Note: the PDK is modified. The flow below ran on IHP SG13G2 with a modified .lib file, in which the cells' delays, pin capacitances and power were randomly rescaled. The results are therefore not those of the original IHP SG13G2. The other PDK files (.lef, .gds, wire RC) are unchanged.

### src/rtl/top_model_seq.sv
// top_model_seq -- layer/stage sequencer for a transformer inference run.
//
// A run walks eff = min(num_layer, MAX_LAYER) layers. Each layer has
// NUM_STAGE sub-stages. After the last layer the output head runs.
// The sequencer sends one-cycle kick pulses and waits for the matching
// completion pulse. A per-stage watchdog moves the sequencer to ERR if
// the completion pulse never arrives.
//
// Ports
//   clk          : clock, rising edge
//   rstn         : asynchronous active-low reset
//   start        : run request, accepted only in IDLE or ERR
//   num_layer    : layer count, sampled when start is accepted
//   abort        : synchronous cancel, highest priority
//   stage_done   : per-stage completion pulses; only the active stage is honoured
//   out_done     : output-head completion, honoured only in OUT
//   stage_start  : one-hot one-cycle stage kick
//   out_start    : one-cycle output-head kick
//   done         : one-cycle run-complete pulse
//   busy         : high while in RUN or OUT
//   error        : sticky watchdog flag, cleared by start or abort
//   layer_idx    : current layer
//   stage_idx    : current stage
module top_model_seq #(
  parameter int MAX_LAYER   = 12,
  parameter int NUM_STAGE   = 4,
  parameter int TIMEOUT_CYC = 65535,
  localparam int LW = $clog2(MAX_LAYER + 1),
  localparam int SW = (NUM_STAGE > 1) ? $clog2(NUM_STAGE) : 1
) (
  input  logic                 clk,
  input  logic                 rstn,
  input  logic                 start,
  input  logic [LW-1:0]        num_layer,
  input  logic                 abort,
  input  logic [NUM_STAGE-1:0] stage_done,
  input  logic                 out_done,
  output logic [NUM_STAGE-1:0] stage_start,
  output logic                 out_start,
  output logic                 done,
  output logic                 busy,
  output logic                 error,
  output logic [LW-1:0]        layer_idx,
  output logic [SW-1:0]        stage_idx
);

  localparam int WDW = (TIMEOUT_CYC > 0) ? $clog2(TIMEOUT_CYC + 1) : 1;
  // The counter is 0 in the cycle after a kick. It reaches TIMEOUT_CYC-1
  // one cycle before the limit, so ERR is registered exactly TIMEOUT_CYC
  // cycles after the kick.
  localparam logic [WDW-1:0] WD_LAST = (TIMEOUT_CYC > 0) ? WDW'(TIMEOUT_CYC - 1) : '0;
  localparam logic [LW-1:0]  MAX_L   = LW'(MAX_LAYER);
  localparam logic [SW-1:0]  LAST_S  = SW'(NUM_STAGE - 1);

  typedef enum logic [1:0] {IDLE, RUN, OUT, ERR} state_t;

  state_t               state_q, state_d;
  logic [LW-1:0]        eff_q, eff_d;
  logic [LW-1:0]        layer_q, layer_d;
  logic [SW-1:0]        stage_q, stage_d;
  logic [WDW-1:0]       wd_q, wd_d;
  logic [NUM_STAGE-1:0] stage_start_q, stage_start_d;
  logic                 out_start_q, out_start_d;
  logic                 done_q, done_d;
  logic                 busy_q, busy_d;
  logic                 err_q, err_d;

  logic [LW-1:0]        eff_in;
  logic                 wd_hit;

  assign eff_in = (num_layer > MAX_L) ? MAX_L : num_layer;
  assign wd_hit = (TIMEOUT_CYC != 0) && (wd_q == WD_LAST);

  always_comb begin
    state_d       = state_q;
    eff_d         = eff_q;
    layer_d       = layer_q;
    stage_d       = stage_q;
    wd_d          = wd_q;
    err_d         = err_q;
    stage_start_d = '0;
    out_start_d   = 1'b0;
    done_d        = 1'b0;

    if (state_q == RUN || state_q == OUT) wd_d = wd_q + 1'b1;

    if (abort) begin
      state_d = IDLE;
      layer_d = '0;
      stage_d = '0;
      wd_d    = '0;
      err_d   = 1'b0;
    end else begin
      unique case (state_q)
        IDLE, ERR: begin
          if (start) begin
            eff_d   = eff_in;
            layer_d = '0;
            stage_d = '0;
            wd_d    = '0;
            err_d   = 1'b0;
            if (eff_in == '0) begin
              state_d     = OUT;
              out_start_d = 1'b1;
            end else begin
              state_d          = RUN;
              stage_start_d[0] = 1'b1;
            end
          end
        end
        RUN: begin
          // A completion in the same cycle as the timeout wins.
          if (stage_done[stage_q]) begin
            wd_d = '0;
            if (stage_q != LAST_S) begin
              stage_d       = stage_q + 1'b1;
              stage_start_d = NUM_STAGE'(1) << stage_d;
            end else if (layer_q != eff_q - 1'b1) begin
              layer_d          = layer_q + 1'b1;
              stage_d          = '0;
              stage_start_d[0] = 1'b1;
            end else begin
              // Indices keep their final values while the output head runs.
              state_d     = OUT;
              out_start_d = 1'b1;
            end
          end else if (wd_hit) begin
            state_d = ERR;
            err_d   = 1'b1;
          end
        end
        OUT: begin
          if (out_done) begin
            state_d = IDLE;
            done_d  = 1'b1;
          end else if (wd_hit) begin
            state_d = ERR;
            err_d   = 1'b1;
          end
        end
        default: state_d = IDLE;
      endcase
    end

    busy_d = (state_d == RUN) || (state_d == OUT);
  end

  always_ff @(posedge clk or negedge rstn) begin
    if (!rstn) begin
      state_q       <= IDLE;
      eff_q         <= '0;
      layer_q       <= '0;
      stage_q       <= '0;
      wd_q          <= '0;
      stage_start_q <= '0;
      out_start_q   <= 1'b0;
      done_q        <= 1'b0;
      busy_q        <= 1'b0;
      err_q         <= 1'b0;
    end else begin
      state_q       <= state_d;
      eff_q         <= eff_d;
      layer_q       <= layer_d;
      stage_q       <= stage_d;
      wd_q          <= wd_d;
      stage_start_q <= stage_start_d;
      out_start_q   <= out_start_d;
      done_q        <= done_d;
      busy_q        <= busy_d;
      err_q         <= err_d;
    end
  end

  assign stage_start = stage_start_q;
  assign out_start   = out_start_q;
  assign done        = done_q;
  assign busy        = busy_q;
  assign error       = err_q;
  assign layer_idx   = layer_q;
  assign stage_idx   = stage_q;

endmodule

### config.mk
export PLATFORM = ihp-sg13g2
export DESIGN_NAME = top_model_seq
export DESIGN_NICKNAME = d
export VERILOG_FILES = /design/src/rtl/top_model_seq.sv
export SDC_FILE = /design/constraint.sdc
export NUM_CORES = 1
export LEC_CHECK = 0
export ABC_AREA = 1
export BUFFER_PORTS_ARGS = -buffer_cell sg13g2_buf_4
export CAP_MARGIN = 10
export CORE_MARGIN = 35
export CORE_UTILIZATION = 40
export DETAILED_ROUTE_END_ITERATION = 12
export GPL_ROUTABILITY_DRIVEN = 1
export LIB_FILES = /design/modified/sg13g2_stdcell_typ_1p20V_25C.lib
export PLACE_DENSITY = 0.63
export SYNTH_ARGS = -nofsm -noshare
export SYNTH_HDL_FRONTEND = slang
export SYNTH_SLANG_ARGS = --single-unit
### constraint.sdc
create_clock -name clk -period 0.85 [get_ports clk]
set_input_delay 0.1275 -clock clk [delete_from_list [all_inputs] [get_ports clk]]
set_output_delay 0.1275 -clock clk [all_outputs]
set_load 0.02 [all_outputs]
### ihp-sg13g2_excerpts/config.mk
# Some lines of ihp-sg13g2/config.mk
# The design's config.mk overrides what is set with ?=.
export DONT_USE_CELLS += \
sg13g2_lgcp_1 \
sg13g2_sighold \
sg13g2_slgcp_1 \
sg13g2_dfrbp_2
export IO_PLACER_V ?= Metal2
export IO_PLACER_H ?= Metal3
export MIN_ROUTING_LAYER    ?= Metal2
export MAX_ROUTING_LAYER    ?= Metal5
### ihp-sg13g2_excerpts/tech.lef
# Some lines of ihp-sg13g2/lef/sg13g2_tech.lef
LAYER Metal1
  TYPE ROUTING ;
  DIRECTION HORIZONTAL ;
  PITCH 0.42 ;
  WIDTH 0.16 ;
END Metal1
LAYER Metal2
  TYPE ROUTING ;
  DIRECTION VERTICAL ;
  PITCH 0.48 ;
  WIDTH 0.20 ;
END Metal2
LAYER Metal3
  TYPE ROUTING ;
  DIRECTION HORIZONTAL ;
  PITCH 0.42 ;
  WIDTH 0.20 ;
END Metal3
LAYER Metal4
  TYPE ROUTING ;
  DIRECTION VERTICAL ;
  PITCH 0.48 ;
  WIDTH 0.20 ;
END Metal4
LAYER Metal5
  TYPE ROUTING ;
  DIRECTION HORIZONTAL ;
  PITCH 0.42 ;
  WIDTH 0.20 ;
END Metal5
# Some lines of ihp-sg13g2/lef/sg13g2_stdcell.lef
SITE CoreSite
  CLASS CORE ;
  SIZE 0.48 BY 3.78 ;
END CoreSite
### ihp-sg13g2_excerpts/setRC.tcl
# Some lines of ihp-sg13g2/setRC.tcl
# kohm/um and pF/um, for estimates until the routed wires are extracted.
set_layer_rc -layer Metal2 -resistance 2.53519E-03 -capacitance 1.69121E-04
set_layer_rc -layer Metal3 -resistance 1.54329E-03 -capacitance 1.82832E-04
set_layer_rc -layer Metal4 -resistance 6.31424E-04 -capacitance 1.66454E-04
set_layer_rc -layer Metal5 -resistance 6.84051E-04 -capacitance 8.57431E-05
set_wire_rc -signal -resistance 2.07259E-03 -capacitance 1.73072E-04
set_wire_rc -clock -resistance 2.48603E-03 -capacitance 1.44812E-04
### ihp-sg13g2_excerpts/modified/cells.lib
/* modified .lib: these are not the original PDK's values */
/* Excerpt of the modified library that the flow read. It holds, for a selection of cell families,
   the type with the most total area after synthesis (run 1). It also covers part of the worst setup
   path after layout (run 1). Some of that path's arcs have their delay table, with only the index
   points near the path's slews and loads. The other tables are samples, cut to their first index
   points. Other cells, attributes and tables are omitted. */
/* /design/modified/sg13g2_stdcell_typ_1p20V_25C.lib (modified) */
library (sg13g2_stdcell_typ_1p20V_25C) {
  delay_model : table_lookup;
  capacitive_load_unit (1,pf);
  leakage_power_unit : "1pW";
  time_unit : "1ns";
  voltage_unit : "1V";
  nom_voltage : 1.2;
  power_lut_template (POWER_7x7ds1) {
    variable_1 : input_transition_time;
    variable_2 : total_output_net_capacitance;
  }
  lu_table_template (TIMING_DELAY_7x7ds1) {
    variable_1 : input_net_transition;
    variable_2 : total_output_net_capacitance;
  }
  power_lut_template (passive_POWER_7x1ds1) {
    variable_1 : input_transition_time;
  }
  cell (sg13g2_a21oi_1) {
    area : 9.072;
    cell_leakage_power : 77.8444;
    pin (Y) {
      direction : "output";
      function : "!((A1*A2)+B1)";
      timing () {
        related_pin : "A1";
        timing_sense : negative_unate;
        timing_type : combinational;
        cell_rise (TIMING_DELAY_7x7ds1) {
          index_1 ("0.0186, 0.0966");
          index_2 ("0.001, 0.0234, 0.039");
          values ( \
            "0.0342444, 0.130453, 0.196177", \
            "0.0530329, 0.154148, 0.220182" \
          );
        }
      }
    }
    pin (A1) {
      direction : "input";
      capacitance : 0.00247141;
    }
    pin (A2) {
      direction : "input";
      capacitance : 0.00250058;
    }
    pin (B1) {
      direction : "input";
      capacitance : 0.0023602;
    }
  }
  cell (sg13g2_and2_1) {
    area : 9.072;
    cell_leakage_power : 115.592;
    pin (X) {
      direction : "output";
      function : "(A*B)";
      timing () {
        related_pin : "A";
        timing_sense : positive_unate;
        timing_type : combinational;
        cell_rise (TIMING_DELAY_7x7ds1) {
          index_1 ("0.0186, 0.0966");
          index_2 ("0.001, 0.0234");
          values ( \
            "0.0477342, 0.097259", \
            "0.0709108, 0.121136" \
          );
        }
      }
    }
    pin (A) {
      direction : "input";
      capacitance : 0.00264426;
    }
    pin (B) {
      direction : "input";
      capacitance : 0.00263756;
    }
  }
  cell (sg13g2_buf_1) {
    area : 7.2576;
    pin (X) {
      direction : "output";
      function : "A";
      timing () {
        related_pin : "A";
        timing_sense : positive_unate;
        timing_type : combinational;
        cell_fall (TIMING_DELAY_7x7ds1) {
          index_1 ("0.0186, 0.0966, 0.174");
          index_2 ("0.001, 0.0234");
          values ( \
            "0.0432126, 0.0884706", \
            "0.0700947, 0.116552", \
            "0.0864452, 0.13404" \
          );
        }
      }
    }
    pin (A) {
      direction : "input";
      capacitance : 0.00226339;
    }
  }
  cell (sg13g2_buf_8) {
    area : 23.5872;
    cell_leakage_power : 436.395;
    pin (X) {
      direction : "output";
      function : "A";
    }
    pin (A) {
      direction : "input";
      capacitance : 0.00856578;
    }
  }
  cell (sg13g2_dfrbpq_1) {
    area : 48.9888;
    cell_leakage_power : 367.572;
    pin (Q) {
      direction : "output";
      function : "IQ";
    }
    pin (CLK) {
      direction : "input";
      capacitance : 0.0025758;
      internal_power () {
        rise_power (passive_POWER_7x1ds1) {
          index_1 ("0.0186, 0.0966");
          values ( \
            "0.013698, 0.013219" \
          );
        }
      }
    }
    pin (D) {
      direction : "input";
      capacitance : 0.00132025;
    }
    pin (RESET_B) {
      direction : "input";
      capacitance : 0.00473059;
    }
    ff (IQ,IQN) {
      clear : "RESET_B'";
      clocked_on : "CLK";
      next_state : "D";
    }
  }
  cell (sg13g2_dfrbpq_2) {
    area : 50.8032;
    pin (Q) {
      direction : "output";
      function : "IQ";
      timing () {
        related_pin : "CLK";
        timing_sense : non_unate;
        timing_type : rising_edge;
        cell_rise (TIMING_DELAY_7x7ds1) {
          index_1 ("0.0186, 0.0966");
          index_2 ("0.001, 0.0468");
          values ( \
            "0.0971378, 0.138762", \
            "0.118916, 0.160535" \
          );
        }
      }
    }
    pin (CLK) {
      direction : "input";
      capacitance : 0.00258453;
    }
    pin (D) {
      direction : "input";
      capacitance : 0.00132365;
    }
    pin (RESET_B) {
      direction : "input";
      capacitance : 0.00477157;
    }
    ff (IQ,IQN) {
      clear : "RESET_B'";
      clocked_on : "CLK";
      next_state : "D";
    }
  }
  cell (sg13g2_inv_1) {
    area : 5.4432;
    cell_leakage_power : 30.8716;
    pin (Y) {
      direction : "output";
      function : "!(A)";
    }
    pin (A) {
      direction : "input";
      capacitance : 0.0026954;
    }
  }
  cell (sg13g2_inv_2) {
    area : 7.2576;
    pin (Y) {
      direction : "output";
      function : "!(A)";
      timing () {
        related_pin : "A";
        timing_sense : negative_unate;
        timing_type : combinational;
        cell_fall (TIMING_DELAY_7x7ds1) {
          index_1 ("0.0186, 0.0966, 0.174");
          index_2 ("0.001, 0.0468");
          values ( \
            "0.0131501, 0.0544668", \
            "0.0260058, 0.0891092", \
            "0.0326513, 0.114904" \
          );
        }
      }
    }
    pin (A) {
      direction : "input";
      capacitance : 0.00533439;
    }
  }
  cell (sg13g2_nand2_1) {
    area : 7.2576;
    cell_leakage_power : 60.1217;
    pin (Y) {
      direction : "output";
      function : "!(A*B)";
      internal_power () {
        related_pin : "B";
        rise_power (POWER_7x7ds1) {
          index_1 ("0.0186, 0.0966, 0.174");
          index_2 ("0.001, 0.0234, 0.039");
          values ( \
            "0.00157288, 0.00169185, 0.00167195", \
            "0.00144987, 0.00158208, 0.00158627", \
            "0.00154368, 0.00153236, 0.00156228" \
          );
        }
      }
    }
    pin (A) {
      direction : "input";
      capacitance : 0.00346312;
    }
    pin (B) {
      direction : "input";
      capacitance : 0.00357374;
    }
  }
  cell (sg13g2_nand2_2) {
    area : 10.8864;
    pin (Y) {
      direction : "output";
      function : "!(A*B)";
      timing () {
        related_pin : "A";
        timing_sense : negative_unate;
        timing_type : combinational;
        cell_fall (TIMING_DELAY_7x7ds1) {
          index_1 ("0.0186, 0.0966, 0.174");
          index_2 ("0.001, 0.0468, 0.078");
          values ( \
            "0.0235951, 0.109214, 0.165737", \
            "0.0413646, 0.144402, 0.201612", \
            "0.0513905, 0.174967, 0.235686" \
          );
        }
      }
    }
    pin (A) {
      direction : "input";
      capacitance : 0.00670994;
    }
    pin (B) {
      direction : "input";
      capacitance : 0.00685576;
    }
  }
  cell (sg13g2_nor2_1) {
    area : 7.2576;
    cell_leakage_power : 35.6571;
    pin (Y) {
      direction : "output";
      function : "!(A+B)";
      timing () {
        related_pin : "B";
        timing_sense : negative_unate;
        timing_type : combinational;
        cell_fall (TIMING_DELAY_7x7ds1) {
          index_1 ("0.0186, 0.0966");
          index_2 ("0.001, 0.0234, 0.039");
          values ( \
            "0.0184285, 0.0619421, 0.0908972", \
            "0.0362851, 0.100616, 0.13204" \
          );
        }
      }
      internal_power () {
        related_pin : "B";
        rise_power (POWER_7x7ds1) {
          index_1 ("0.0186, 0.0966, 0.174");
          index_2 ("0.001, 0.0234");
          values ( \
            "0.00259791, 0.00308382", \
            "0.00250089, 0.00278923", \
            "0.0026801, 0.00276351" \
          );
        }
      }
    }
    pin (A) {
      direction : "input";
      capacitance : 0.00343597;
    }
    pin (B) {
      direction : "input";
      capacitance : 0.00329854;
    }
  }
  cell (sg13g2_nor2_2) {
    area : 10.8864;
    pin (Y) {
      direction : "output";
      function : "!(A+B)";
      timing () {
        related_pin : "A";
        timing_sense : negative_unate;
        timing_type : combinational;
        cell_rise (TIMING_DELAY_7x7ds1) {
          index_1 ("0.0186, 0.0966, 0.174");
          index_2 ("0.001, 0.0234, 0.039, 0.0648");
          values ( \
            "0.0330915, 0.0892105, 0.12731, 0.190042", \
            "0.0526916, 0.114994, 0.153763, 0.21685", \
            "0.0626559, 0.135013, 0.176043, 0.240386" \
          );
        }
      }
    }
    pin (A) {
      direction : "input";
      capacitance : 0.00655775;
    }
    pin (B) {
      direction : "input";
      capacitance : 0.00633288;
    }
  }
  cell (sg13g2_nor2b_1) {
    area : 9.072;
    pin (Y) {
      direction : "output";
      function : "!(A+!B_N)";
      timing () {
        related_pin : "A";
        timing_sense : negative_unate;
        timing_type : combinational;
        cell_rise (TIMING_DELAY_7x7ds1) {
          index_1 ("0.0186, 0.0966");
          index_2 ("0.001, 0.0234");
          values ( \
            "0.0296705, 0.141194", \
            "0.0489334, 0.170822" \
          );
        }
      }
    }
    pin (A) {
      direction : "input";
      capacitance : 0.00330353;
    }
    pin (B_N) {
      direction : "input";
      capacitance : 0.0025605;
    }
  }
  cell (sg13g2_o21ai_1) {
    area : 9.072;
    cell_leakage_power : 105.111;
    pin (Y) {
      direction : "output";
      function : "!((A1+A2)*B1)";
      timing () {
        related_pin : "A1";
        timing_sense : negative_unate;
        timing_type : combinational;
        cell_rise (TIMING_DELAY_7x7ds1) {
          index_1 ("0.0186, 0.0966");
          index_2 ("0.001, 0.0234, 0.039");
          values ( \
            "0.0340892, 0.11405, 0.168802", \
            "0.0486276, 0.130576, 0.185473" \
          );
        }
      }
    }
    pin (A1) {
      direction : "input";
      capacitance : 0.00380985;
    }
    pin (A2) {
      direction : "input";
      capacitance : 0.00377488;
    }
    pin (B1) {
      direction : "input";
      capacitance : 0.00362688;
    }
  }
  cell (sg13g2_xnor2_1) {
    area : 14.5152;
    cell_leakage_power : 112.965;
    pin (Y) {
      direction : "output";
      function : "!(A^B)";
      timing () {
        related_pin : "A";
        timing_sense : non_unate;
        timing_type : combinational;
        cell_rise (TIMING_DELAY_7x7ds1) {
          index_1 ("0.0186, 0.0966");
          index_2 ("0.001, 0.0234, 0.039");
          values ( \
            "0.0310058, 0.106257, 0.157518", \
            "0.0467045, 0.124592, 0.176061" \
          );
        }
      }
    }
    pin (A) {
      direction : "input";
      capacitance : 0.00579044;
    }
    pin (B) {
      direction : "input";
      capacitance : 0.00524096;
    }
  }
}
Results with the modified .lib:
# Word level (Yosys, flattened, before mapping)
# Index checks and enable logic that the tools add are counted.
dict set report word_totals {
  memories 0
  input_bits 13
  ram_bits 0
  latch_bits 0
  rom_bits 0
  register_bits 36
  output_inout_bits 14
}
dict set report classes {
  n_shift 1
  n_div 0
  reduce_logical 10
  n_lt_le_gt_ge 2
  n_addsub 4
  muxes 54
  multipliers 0
  bitwise 1
  n_eq_ne 15
}
# cell count
set ops {}
lappend ops {{2-to-1 mux 16 bit} 4}
lappend ops {{2-to-1 mux 4 bit} 8}
lappend ops {{one-hot mux 16 bit (2 select lines)} 1}
lappend ops {{2-to-1 mux 2 bit} 13}
lappend ops {{2-to-1 mux 1 bit} 19}
lappend ops {{adder 16 x 1 -> 16 bit, second input constant} 1}
lappend ops {{== test 16 bit, second input constant} 1}
lappend ops {{inequality test 3 bit, second input constant} 4}
lappend ops {{one-hot mux 4 bit (2 select lines)} 1}
lappend ops {{== test 2 bit, second input constant} 3}
lappend ops {{2-to-1 mux 3 bit} 2}
lappend ops {{inequality test 3 x 2 -> 1 bit, second input constant} 2}
lappend ops {{one-hot mux 2 bit (3 select lines)} 1}
lappend ops {{AND reduction 3 bit} 2}
lappend ops {{AND reduction 5 bit} 1}
lappend ops {{adder 4 x 1 -> 4 bit, second input constant} 1}
lappend ops {{== test 2 x 1 -> 1 bit, second input constant} 2}
lappend ops {{greater-than comparator 4 bit, second input constant} 1}
lappend ops {{zero test 4 bit} 1}
lappend ops {{inequality test 4 x 2 -> 1 bit, second input constant} 1}
lappend ops {{inequality test 4 bit} 1}
lappend ops {{one-hot mux 1 bit (2 select lines)} 2}
lappend ops {{one-hot mux 2 bit (2 select lines)} 1}
lappend ops {{AND reduction 4 bit} 1}
lappend ops {{other kinds (12)} 13}

# Depth between registers and ports, before layout
# Gate-level depths: netlist (run 1).
dict set report depth {
  word_depth 9
  depth_mapped 14
}

# Worst setup path after synthesis (run 1)
# Ideal clock, no wire load.
dict set report synth_timing {
  kind {reg-to-reg}
  start {register state_q[0]}
  end {register wd_q[8]}
  synth_period_minus_slack_ns 0.797
  setup_slack_ns 0.053
  path_stages_with_launch 12
  arrival_time_ns 0.729
  path_cell_list {dfrbpq_1 > inv_4 > nor2_2 > nor2_2 > nor2b_2 > nand2_2 > nor2_2 > inv_2 > nor2_2 > and2_2 > nand2_2 > nor2b_1}
}
dict set report synth_between {
  elab_chain_cells 6
}
# item line_no
set synth_rtl {}
lappend synth_rtl {{start, declared} 57} ;# state_t state_q, state_d;
lappend synth_rtl {{start signal, assigned} 161} ;# state_q <= state_d;
lappend synth_rtl {{== test 2 x 1 -> 1 bit or == test 2 bit (tied branches)} {85, 94}}
lappend synth_rtl {{logical OR 1 bit} 85} ;# if (state_q == RUN || state_q == OUT) wd_d = wd_q + 1'b1;
lappend synth_rtl {{2-to-1 mux 16 bit} 85}
lappend synth_rtl {{2-to-1 mux 16 bit (on tied branches)} {113, 96}}
lappend synth_rtl {{one-hot mux 16 bit (2 select lines) (*)} 94} ;# unique case (state_q)
lappend synth_rtl {{2-to-1 mux 16 bit (*)} 87} ;# if (abort) begin
lappend synth_rtl {{via wd_d[8]} 61} ;# logic [WDW-1:0] wd_q, wd_d;
lappend synth_rtl {{end signal, assigned} 165} ;# wd_q <= wd_d;
lappend synth_rtl {{end, declared} 61}
# The timed path passes the listed nets; every way through them passes the cells marked *.
# A chain may end at the register's enable or synchronous reset.

# Worst setup path after layout (run 1)
dict set report layout_timing {
  start {register state_q[1]}
  end {register wd_q[5]}
}
# The elaborated chain is that of the path after synthesis.

# Cells and area after synthesis (run 1), for the excerpt's cell types
# lib_cell count area_um2
set synth_cells_by_type {}
lappend synth_cells_by_type {dfrbpq_1 36 1763.6}
lappend synth_cells_by_type {nor2_1 32 232.2}
lappend synth_cells_by_type {nand2_1 30 217.7}
lappend synth_cells_by_type {inv_1 37 201.4}
lappend synth_cells_by_type {o21ai_1 22 199.6}
lappend synth_cells_by_type {a21oi_1 12 108.9}
lappend synth_cells_by_type {nor2_2 7 76.2}
lappend synth_cells_by_type {xnor2_1 4 58.1}
lappend synth_cells_by_type {and2_1 4 36.3}
lappend synth_cells_by_type {nor2b_1 4 36.3}
lappend synth_cells_by_type {nand2_2 3 32.7}
lappend synth_cells_by_type {buf_8 1 23.6}
lappend synth_cells_by_type {inv_2 3 21.8}
lappend synth_cells_by_type {{types not in the excerpt (14)} 34 370.1}
lappend synth_cells_by_type {{all cells} 229 3378.3}

# Slew, load and delay along the final worst setup path (run 1)
# Loads are pin plus wire capacitance. Wire resistance can move a delay away from a plain table lookup.
dict set report layout_path_start {
  kind {reg-to-reg}
  launch_clk_at_ns 0.1792
}
# lib_cell pins edge_in_out input_wire_delay_ns in_slew_ns fanout load_pF arc_delay_ns t_out_ns
set layout_arcs {}
lappend layout_arcs {dfrbpq_2 {CLK to Q} {rise to rise} 0.0000 0.0314 3 0.0168 0.1151 0.2943}
lappend layout_arcs {inv_2 {A to Y} {rise to fall} 0.0000 0.0272 1 0.0086 0.0218 0.3161}
lappend layout_arcs {nor2_2 {A to Y} {fall to rise} 0.0001 0.0152 4 0.0238 0.0889 0.4050}
lappend layout_arcs {nor2_2 {A to Y} {rise to fall} 0.0003 0.0947 2 0.0114 0.0571 0.4624}
lappend layout_arcs {nor2b_2 {A to Y} {fall to rise} 0.0001 0.0352 2 0.0119 0.0573 0.5199}
lappend layout_arcs {nand2_2 {A to Y} {rise to fall} 0.0001 0.0560 3 0.0190 0.0688 0.5888}
lappend layout_arcs {buf_1 {A to X} {fall to fall} 0.0002 0.0620 2 0.0072 0.0709 0.6599}
lappend layout_arcs {buf_1 {A to X} {fall to fall} 0.0000 0.0266 2 0.0085 0.0611 0.7210}
lappend layout_arcs {nor2b_1 {A to Y} {fall to rise} 0.0000 0.0290 2 0.0088 0.0713 0.7924}
lappend layout_arcs {nor2_1 {B to Y} {rise to fall} 0.0001 0.0745 1 0.0094 0.0531 0.8455}
lappend layout_arcs {nor3_2 {B to Y} {fall to rise} 0.0001 0.0380 1 0.0053 0.0759 0.9215}
dict set report layout_capture {
  arrival_time_ns 0.9216
  required_time_ns 0.9555
  setup_slack_ns 0.0339
}

Results with the modified .lib:
==> impl_metrics.ini, run 1 <==
[run_status]
status = complete, no violations

[die]
io_pins = 27
dieHeight_um = 162
start_util = 0.424
num_rows = 23
dieArea_um2 = 26200
taps = 0
coreArea_um2 = 7970
dieWidth_um = 162

[clock_network]
cts_tree = built
hold_buffers = 0
clock_sinks = 36
clk_pin_slew_worst_paths_ps = 30
cts_root_buf = buf_4
clockBufferDepth = 2
cts_buffers = 9
htree_levels = 3
clk_latency_ps = 180

[detailed_routing]
drtAntennaViolNets = 0
drt_first_pass_iters = 4
viasPerCell = 5.33
wl_per_cell_um = 21.7
drc = 0
drtIter0Drc = 93
wirelength_um = 6450
vias = 1583

[worst_setup_path]
end_kind = flip-flop
cpLargestDelayFamily = simple AND/OR/NAND/NOR gates
critPathArrivalTime_ps = 920
crit_path_max_fanout = 4
required_ps = 960
crit_slowest_cell = dfrbpq_2
start_kind = flip-flop
cpPeakStageDelay_ps = 120
critPathKind = reg -> reg
crit_chain = inv_2 -> nor2_2 -> nor2_2 -> nor2b_2 -> nand2_2 -> buf_1 -> buf_1 -> nor2b_1 -> nor2_1 -> nor3_2
cp.buffers_inverters = 3

[final_layout]
utilization = 0.525
syn2layout_area_growth_pct = 24.0
nets = 308
n_antenna_cell = 0
layout-drive-gt1-share = 0.253

[place]
hpwl_um = 5100
routabilityCongestion = 0.492
io_buffers = 26

[sta]
fin_crit_sh = 0.960
fmax_mhz = 1230
max_slew_margin = 0.916
fanout_violations = 0
fin_setup_tns_ps = 0
worst_slew_pin_slew_ps = 212
maxSlewViolCount = 0
finalHoldViolCount = 0
setup_viol = 0
finClkSkew_ps = 5.96
period_needed_ps = 816

[synthesis]
yosys_warnings = 1
synth_top_area_share = 0.522
post_synth.cell_area_avg_um2 = 14.8
synthFlopType = dfrbpq_1
synth.area.mux_share = 0
synth_cell_types = 27
yosys.area_share.xor_xnor = 0.0301
synth_comb_area_leader = simple AND/OR/NAND/NOR gates
synth_compound_area_frac = 0.106
synth.net_count = 242
yosys.area.top_type = dfrbpq_1
synth_area_um2 = 3380
syn_inst = 229
synth_area_leaders = dfrbpq_1 52%, nor2_1 6.9%, nand2_1 6.4%
synth_common_cells = 37 x inv_1, 36 x dfrbpq_1, 32 x nor2_1, 30 x nand2_1, 22 x o21ai_1
yosysMostFrequentCell = inv_1
yosys.area_share.simple = 0.260
ys_seq_area_frac = 0.522
ys_ff_latch = 36

[grt]
grt_overflow = 0
grt_antenna_before_repair = 0
grt_pass1_wl_um = 10100
grt_max_degree = 9
grt_pass1_vias = 1639
grt_usage = 0.0347

[power_and_ir_drop]
totalPowerFinal_mw = 4.13
ir_drop_uv = 5420
pwr_density_cell_nw_per_um2 = 986
power_leakage_nw = 217

[min_path]
hold_path_class = in -> reg

[job]
cap_violations = 0
-- metrics by stage --
stage	cell area, um2	instances	hold slack [ps]	worst slack (ps)
2_1_floorplan	3380	229	162	53.4
3_3_place_gp	3910	276	169	37.5
3_5_place_dp	3910	276	172	7.19
4_1_cts	4060	289	51.5	8.08
5_1_grt	4190	297	37.7	-6.58
6_report	4190	297	57.8	33.9
-- state kept, by name (all words and copies together) (netlist names) --
| register | count |
|---|---|
| error | 1 |
| stage_start | 4 |
| layer_idx | 4 |
| wd_q | 16 |
| state_q | 2 |
| busy | 1 |
| stage_idx | 2 |
| out_start | 1 |
| done | 1 |
| eff_q | 4 |
-- layer usage --
layer | share of wire | GRT usage | wire length, um | up-vias
Metal2 | 0.52 | 0.0824 | 3350 | 661
Metal1 | - | - | - | 886
Metal4 | 0.020 | 0 | 130 | 0
Metal3 | 0.46 | 0.0587 | 2970 | 36
Metal5 | 0 | 0 | 0 | -
-- power by group --
part	switching, mW	internal, mW
logic	0.210	0.148
clock network	0.393	0.391
registers	0.0414	2.95
-- layout by cell type (no fill, tap or decap), types with 8 or more instances in the layout --
cell type | netlist | routed
inv_1 | 37 | 37
buf_4 | 0 | 37
dfrbpq_1 | 36 | 33
nand2_1 | 30 | 27
nor2_1 | 32 | 27
buf_1 | 0 | 27
o21ai_1 | 22 | 22
nor2_2 | 7 | 12
a21oi_1 | 12 | 11
nor3_1 | 9 | 8
-- final cells by class --
type | instances | area, um2
Sequential cell | 36 | 1770
Clock buffer | 9 | 131
Clock inverter | 4 | 21.8
Fill cell | 490 | 3780
Multi-Input combinational cell | 150 | 1380
Inverter | 42 | 259
Timing Repair Buffer | 56 | 626
-- final timing paths --
path	from	to	slack [ps]	cells past startpoint
min in group asynchronous	rstn	wd_q[0]	80	1
hold reg to reg	eff_q[3]	eff_q[3]	180	2
max in group asynchronous	rstn	stage_idx[0]	570	2
hold / removal	num_layer[0]	eff_q[0]	60	3
setup reg to reg	state_q[1]	wd_q[5]	30	10
setup / recovery	state_q[1]	wd_q[5]	30	10
-- logic make-up after synthesis --
group | Yosys count
flops | 36
compound gates | 38
simple gates | 105
xor+xnor | 7
buf+inv | 43
-- repair_timing --
item                                    4_1_cts  5_1_grt
gates cloned                                  0        0
endpoints found under the setup margin        2       17
setup buffers                                 0        8
pin swaps                                     0        4
resized for setup                             1       16
-- tightest hold or removal path, stage by stage --
cell and delay, ps:
buf_4 50, o21ai_1 20, o21ai_1 20
Note: power is estimated with default switching activity, not from simulation.
==> run 2, diff against run 1 <==
- CORE_MARGIN: 35 -> not set
Results with the modified .lib:
==> impl_metrics.ini, run 2 (synthesis gave the netlist of run 1 again) <==
[run_status]
status = complete, no violations

[grt]
grt_antenna_before_repair = 0
use_metal4 = 0
grt_usage = 0.0527
grt_pass1_vias = 1606
grt_use_metal2 = 0.134
grt_pass1_wl_um = 9250
grt.busiest_layer = Metal2
grt_overflow = 0
grtUsagemetal3 = 0.0830
grt_max_degree = 9

[detailed_routing]
vias = 1591
drt_first_pass_iters = 4
wl_per_cell_um = 19.5
drc = 0
viasPerCell = 5.39
drtAntennaViolNets = 0
wirelength_um = 5740
drtIter0Drc = 91

[die]
io_pins = 27
coreArea_um2 = 7930
num_rows = 23
taps = 0
dieHeight_um = 127
start_util = 0.426
dieArea_um2 = 16100
dieWidth_um = 127

[worst_setup_path]
worst_path_most_repeated_cell = nor2_2
critPathArrivalTime_ps = 920
cp.buffers_inverters = 1
crit_slowest_cell = dfrbpq_2
required_ps = 960
end_kind = flip-flop
cpLargestDelayFamily = simple AND/OR/NAND/NOR gates
crit_path_max_fanout = 5
cpPeakStageDelay_ps = 120
critPathKind = reg -> reg
start_kind = flip-flop
crit_chain = inv_2 -> nor2_2 -> nor2_2 -> nor2b_2 -> nand2_2 -> nor2_2 -> and2_2 -> nand2_2 -> nor2b_2 -> nor2_1 -> nor2_1

[sta]
period_needed_ps = 809
finalHoldViolCount = 0
setup_viol = 0
fin_crit_sh = 0.951
whs_ps = 63.0
max_slew_margin = 0.920
fanout_violations = 0
grt_setup_unrepaired = true
finClkSkew_ps = 3.81
worst_slew_pin_slew_ps = 202
fmax_mhz = 1240
maxSlewViolCount = 0

[clock_network]
clockBufferDepth = 2
cts_root_buf = buf_4
hold_buffers = 0
cts_tree = built
clk_pin_slew_worst_paths_ps = 30
cts_buffers = 9
htree_levels = 3
clk_latency_ps = 180
clock_sinks = 36

[final_layout]
finalInstanceArea_um2 = 4170
instances_no_fill = 295
largest_reg_flops = 16
final_cell_mix = 39 x inv_1, 35 x buf_4, 31 x dfrbpq_1
regMostFlops = wd_q
n_antenna_cell = 0
nets = 306
fill_cells = 485
syn2layout_area_growth_pct = 23.5
final_common_cell = inv_1
layout-drive-gt1-share = 0.264

[job]
cap_violations = 0

[power_and_ir_drop]
ir_drop_uv = 6020
power_leakage_nw = 217
pwr_density_cell_nw_per_um2 = 986

[place]
io_buffers = 26
routabilityCongestion = 0.489
hpwl_um = 4410
placed_cells = 277
place_area_um2 = 3920

[min_path]
hold_path_class = in -> reg
==> run 2: stage by stage <==
stage	total power, mW	TNS, ps	setup WS (ps)	utilization
3_5_place_dp	3.35	-8.68	-4.59	0.494
3_3_place_gp	3.35	0	16.8	0.494
2_1_floorplan	3.20	0	53.4	-
6_report	4.12	0	41.3	0.526
5_1_grt	4.27	-345	-37.2	0.526
4_1_cts	4.12	0	13.4	0.514
==> run 2: layout make-up <==
type,instances,area (um2),share of cell area
Clock buffer,9,131,0.0313
Clock inverter,4,21.8,0.00522
Inverter,42,256,0.0613
Multi-Input combinational cell,150,1390,0.333
Sequential cell,36,1770,0.425
Timing Repair Buffer,54,601,0.144
==> run 2: worst paths after layout <==
path | startpoint | to | slack, ps | depth (start not counted)
worst max-delay path | state_q[1] | wd_q[13] | 40 | 11
worst min-delay path | num_layer[1] | eff_q[1] | 60 | 3
worst max register to register | state_q[1] | wd_q[13] | 40 | 11
worst min register to register | stage_idx[1] | stage_start[1] | 170 | 1
max in group asynchronous | rstn | error | 560 | 2
min in group asynchronous | rstn | busy | 170 | 2
==> run 2: worst min-delay path: cells and delay by family <==
family | cells | cell delay (ps)
buf+inv | 1 | 50
compound gates | 2 | 50
==> run 2: layer usage <==
metal | up-vias | wire, um
Metal2 | 687 | 3080
Metal4 | 0 | 152
Metal3 | 22 | 2500
Metal5 | - | 0
Metal1 | 882 | -
==> run 2: where the power goes <==
group          switching (mW)  internal [mW]  total (mW)
clock network           0.377          0.391       0.768
logic                   0.209          0.150       0.359
registers              0.0417           2.95        2.99
total                   0.627           3.49        4.12
==> run 2: what timing repair did <==
action	4_1_cts	5_1_grt
setup buffers	0	5
setup endpoints to repair	1	25
pin swaps	0	5
resized for setup	2	20
cloned	0	0
==> run 3, diff against run 2 <==
- CORE_ASPECT_RATIO: not set -> 0.75
Results with the modified .lib:
==> impl_metrics.ini, run 3 (synthesis gave the netlist of run 1 again) <==
[final_layout]
largest_reg_flops = 16
final_common_cell = inv_1
final_cell_mix = 37 x inv_1, 36 x buf_4, 33 x dfrbpq_1
nets = 305
n_antenna_cell = 0
regMostFlops = wd_q
layout-drive-gt1-share = 0.255
syn2layout_area_growth_pct = 23.0
instances_no_fill = 294

[sta]
finalHoldViolCount = 0
worst_slew_pin_slew_ps = 199
fanout_violations = 0
maxSlewViolCount = 0
setup_viol = 0
period_needed_ps = 825
finClkSkew_ps = 5.51
fmax_mhz = 1210
max_slew_margin = 0.921
fin_crit_sh = 0.971
grt_setup_unrepaired = true
fin_ws_ps = 24.6

[die]
dieHeight_um = 115
taps = 0
start_util = 0.423
dieWidth_um = 141
dieArea_um2 = 16200
num_rows = 20
io_pins = 27
coreArea_um2 = 7980

[detailed_routing]
vias = 1593
wl_metal2_um = 2560
drtAntennaViolNets = 0
viasPerCell = 5.42
wl_per_cell_um = 19.7
drt_first_pass_iters = 4
drtIter0Drc = 60
drc = 0
wl_metal4_um = 94
wirelength_um = 5800
metal3WireLength_um = 3140

[clock_network]
clk_latency_ps = 180
htree_levels = 3
clk_pin_slew_worst_paths_ps = 40
clockBufferDepth = 2
hold_buffers = 0
clock_sinks = 36
cts_tree = built
cts_root_buf = buf_4
cts_buffers = 9

[power_and_ir_drop]
pwr-share-comb = 0.087
pwr_density_cell_nw_per_um2 = 992
p_seq_frac = 0.725
ir_drop_uv = 9090
switching_share = 0.155
internal_power_mw = 3.49
switchingPower_uw = 639
power_leakage_nw = 221
pwr-share-clk = 0.188

[grt]
grt_max_degree = 9
grt.busiest_layer = Metal2
grt_use_metal2 = 0.113
use_metal4 = 0.000300
grt_usage = 0.0539
grt_overflow = 0
grt_pass1_wl_um = 9300
grtUsagemetal3 = 0.103
grt_antenna_before_repair = 0
grt_pass1_vias = 1662

[min_path]
holdPathStages = 3
hold_path_class = in -> reg
min_to = eff_q[1]
min_from = num_layer[1]

[worst_setup_path]
cp.buffers_inverters = 1
r2r-end = wd_q[15]
start_kind = flip-flop
worst_path_most_repeated_cell = nor2_2
critPathArrivalTime_ps = 940
crit_path_start = state_q[1]
critPathKind = reg -> reg
crit_path_max_fanout = 5
r2r-start = state_q[1]
worst_r2r_path_depth = 10
end_kind = flip-flop
required_ps = 960
r2r_slack_ps = 20
crit_chain = inv_2 -> nor2_2 -> nor2_2 -> nor2b_2 -> nand2_2 -> nor2_2 -> and2_2 -> nand3_1 -> o21ai_1 -> a21oi_1
cpLargestDelayFamily = simple AND/OR/NAND/NOR gates
cpPeakStageDelay_ps = 120
crit_slowest_cell = dfrbpq_2

[job]
cap_violations = 0

[place]
post-place-ws_ps = 14.5
placed_cells = 275
hpwl_um = 4430
io_buffers = 26
routabilityCongestion = 0.507

[run_status]
status = complete, no violations
run 3: cell types whose count changed in the layout (fill, tap and decap cells not counted), moves of 2 or more:
cell / before / now
dfrbpq_2: 5 / 3
inv_2: 5 / 7
nand2_2: 10 / 8
nand2_1: 23 / 25
dfrbpq_1: 31 / 33
inv_1: 39 / 37
run 3: power by group through the flow:
stage | registers, mW | logic (mW) | clock network [mW]
final | 2.99 | 0.357 | 0.777
after global routing | 2.99 | 0.397 | 0.876
after CTS | 2.98 | 0.345 | 0.805
after detailed placement | 3.01 | 0.344 | 0
after global placement | 3.01 | 0.338 | 0
after floorplan | 3.02 | 0.183 | 0
run 3: metal layers:
metal | up-vias | part of all wire
Metal4 | 0 | 0.016
Metal5 | - | 0
Metal2 | 690 | 0.44
Metal1 | 883 | -
Metal3 | 20 | 0.54
run 3: how the worst max path moves through the flow:
stage,end,slack [ps],cells past startpoint
6_report,wd_q[15],20,10
3_5_place_dp,wd_q[14],10,11
2_1_floorplan,wd_q[8],50,11
3_3_place_gp,wd_q[6],40,10
4_1_cts,layer_idx[0],20,13
5_1_grt,wd_q[15],-40,10
run 3: what timing repair did:
action                                  CTS  global route
setup buffers                             0             6
resized for setup                         0            18
endpoints found under the setup margin    0            25
run 3: worst reg2reg max path, stage by stage, from the launching register on:
cell      delay [ps]
dfrbpq_2         120
inv_2             20
nor2_2            80
nor2_2            60
nor2b_2           50
nand2_2           70
nor2_2            60
and2_2           110
nand3_1          110
o21ai_1           50
a21oi_1           20
run 3: area by class of cell:
| cell class | count | area, um2 |
|---|---|---|
| fillers | 487 | 3830 |
| flip-flops and latches | 36 | 1770 |
| multi-input cells | 150 | 1380 |
| repair buffers | 53 | 599 |
| inverters | 42 | 259 |
| clock buffers | 9 | 131 |
| clock inverters | 4 | 21.8 |
run 3: through the flow:
stage / area [um2] / TNS, ps / total power, mW / hold slack [ps] / utilization
6_report: 4160 / 0 / 4.12 / 52.6 / 0.521
5_1_grt: 4160 / -118 / 4.27 / 32.3 / 0.521
4_1_cts: 4060 / 0 / 4.13 / 39.8 / 0.509
3_5_place_dp: 3910 / 0 / 3.35 / 172 / 0.490
3_3_place_gp: 3910 / 0 / 3.35 / 172 / 0.490
2_1_floorplan: 3380 / 0 / 3.20 / 162 / -
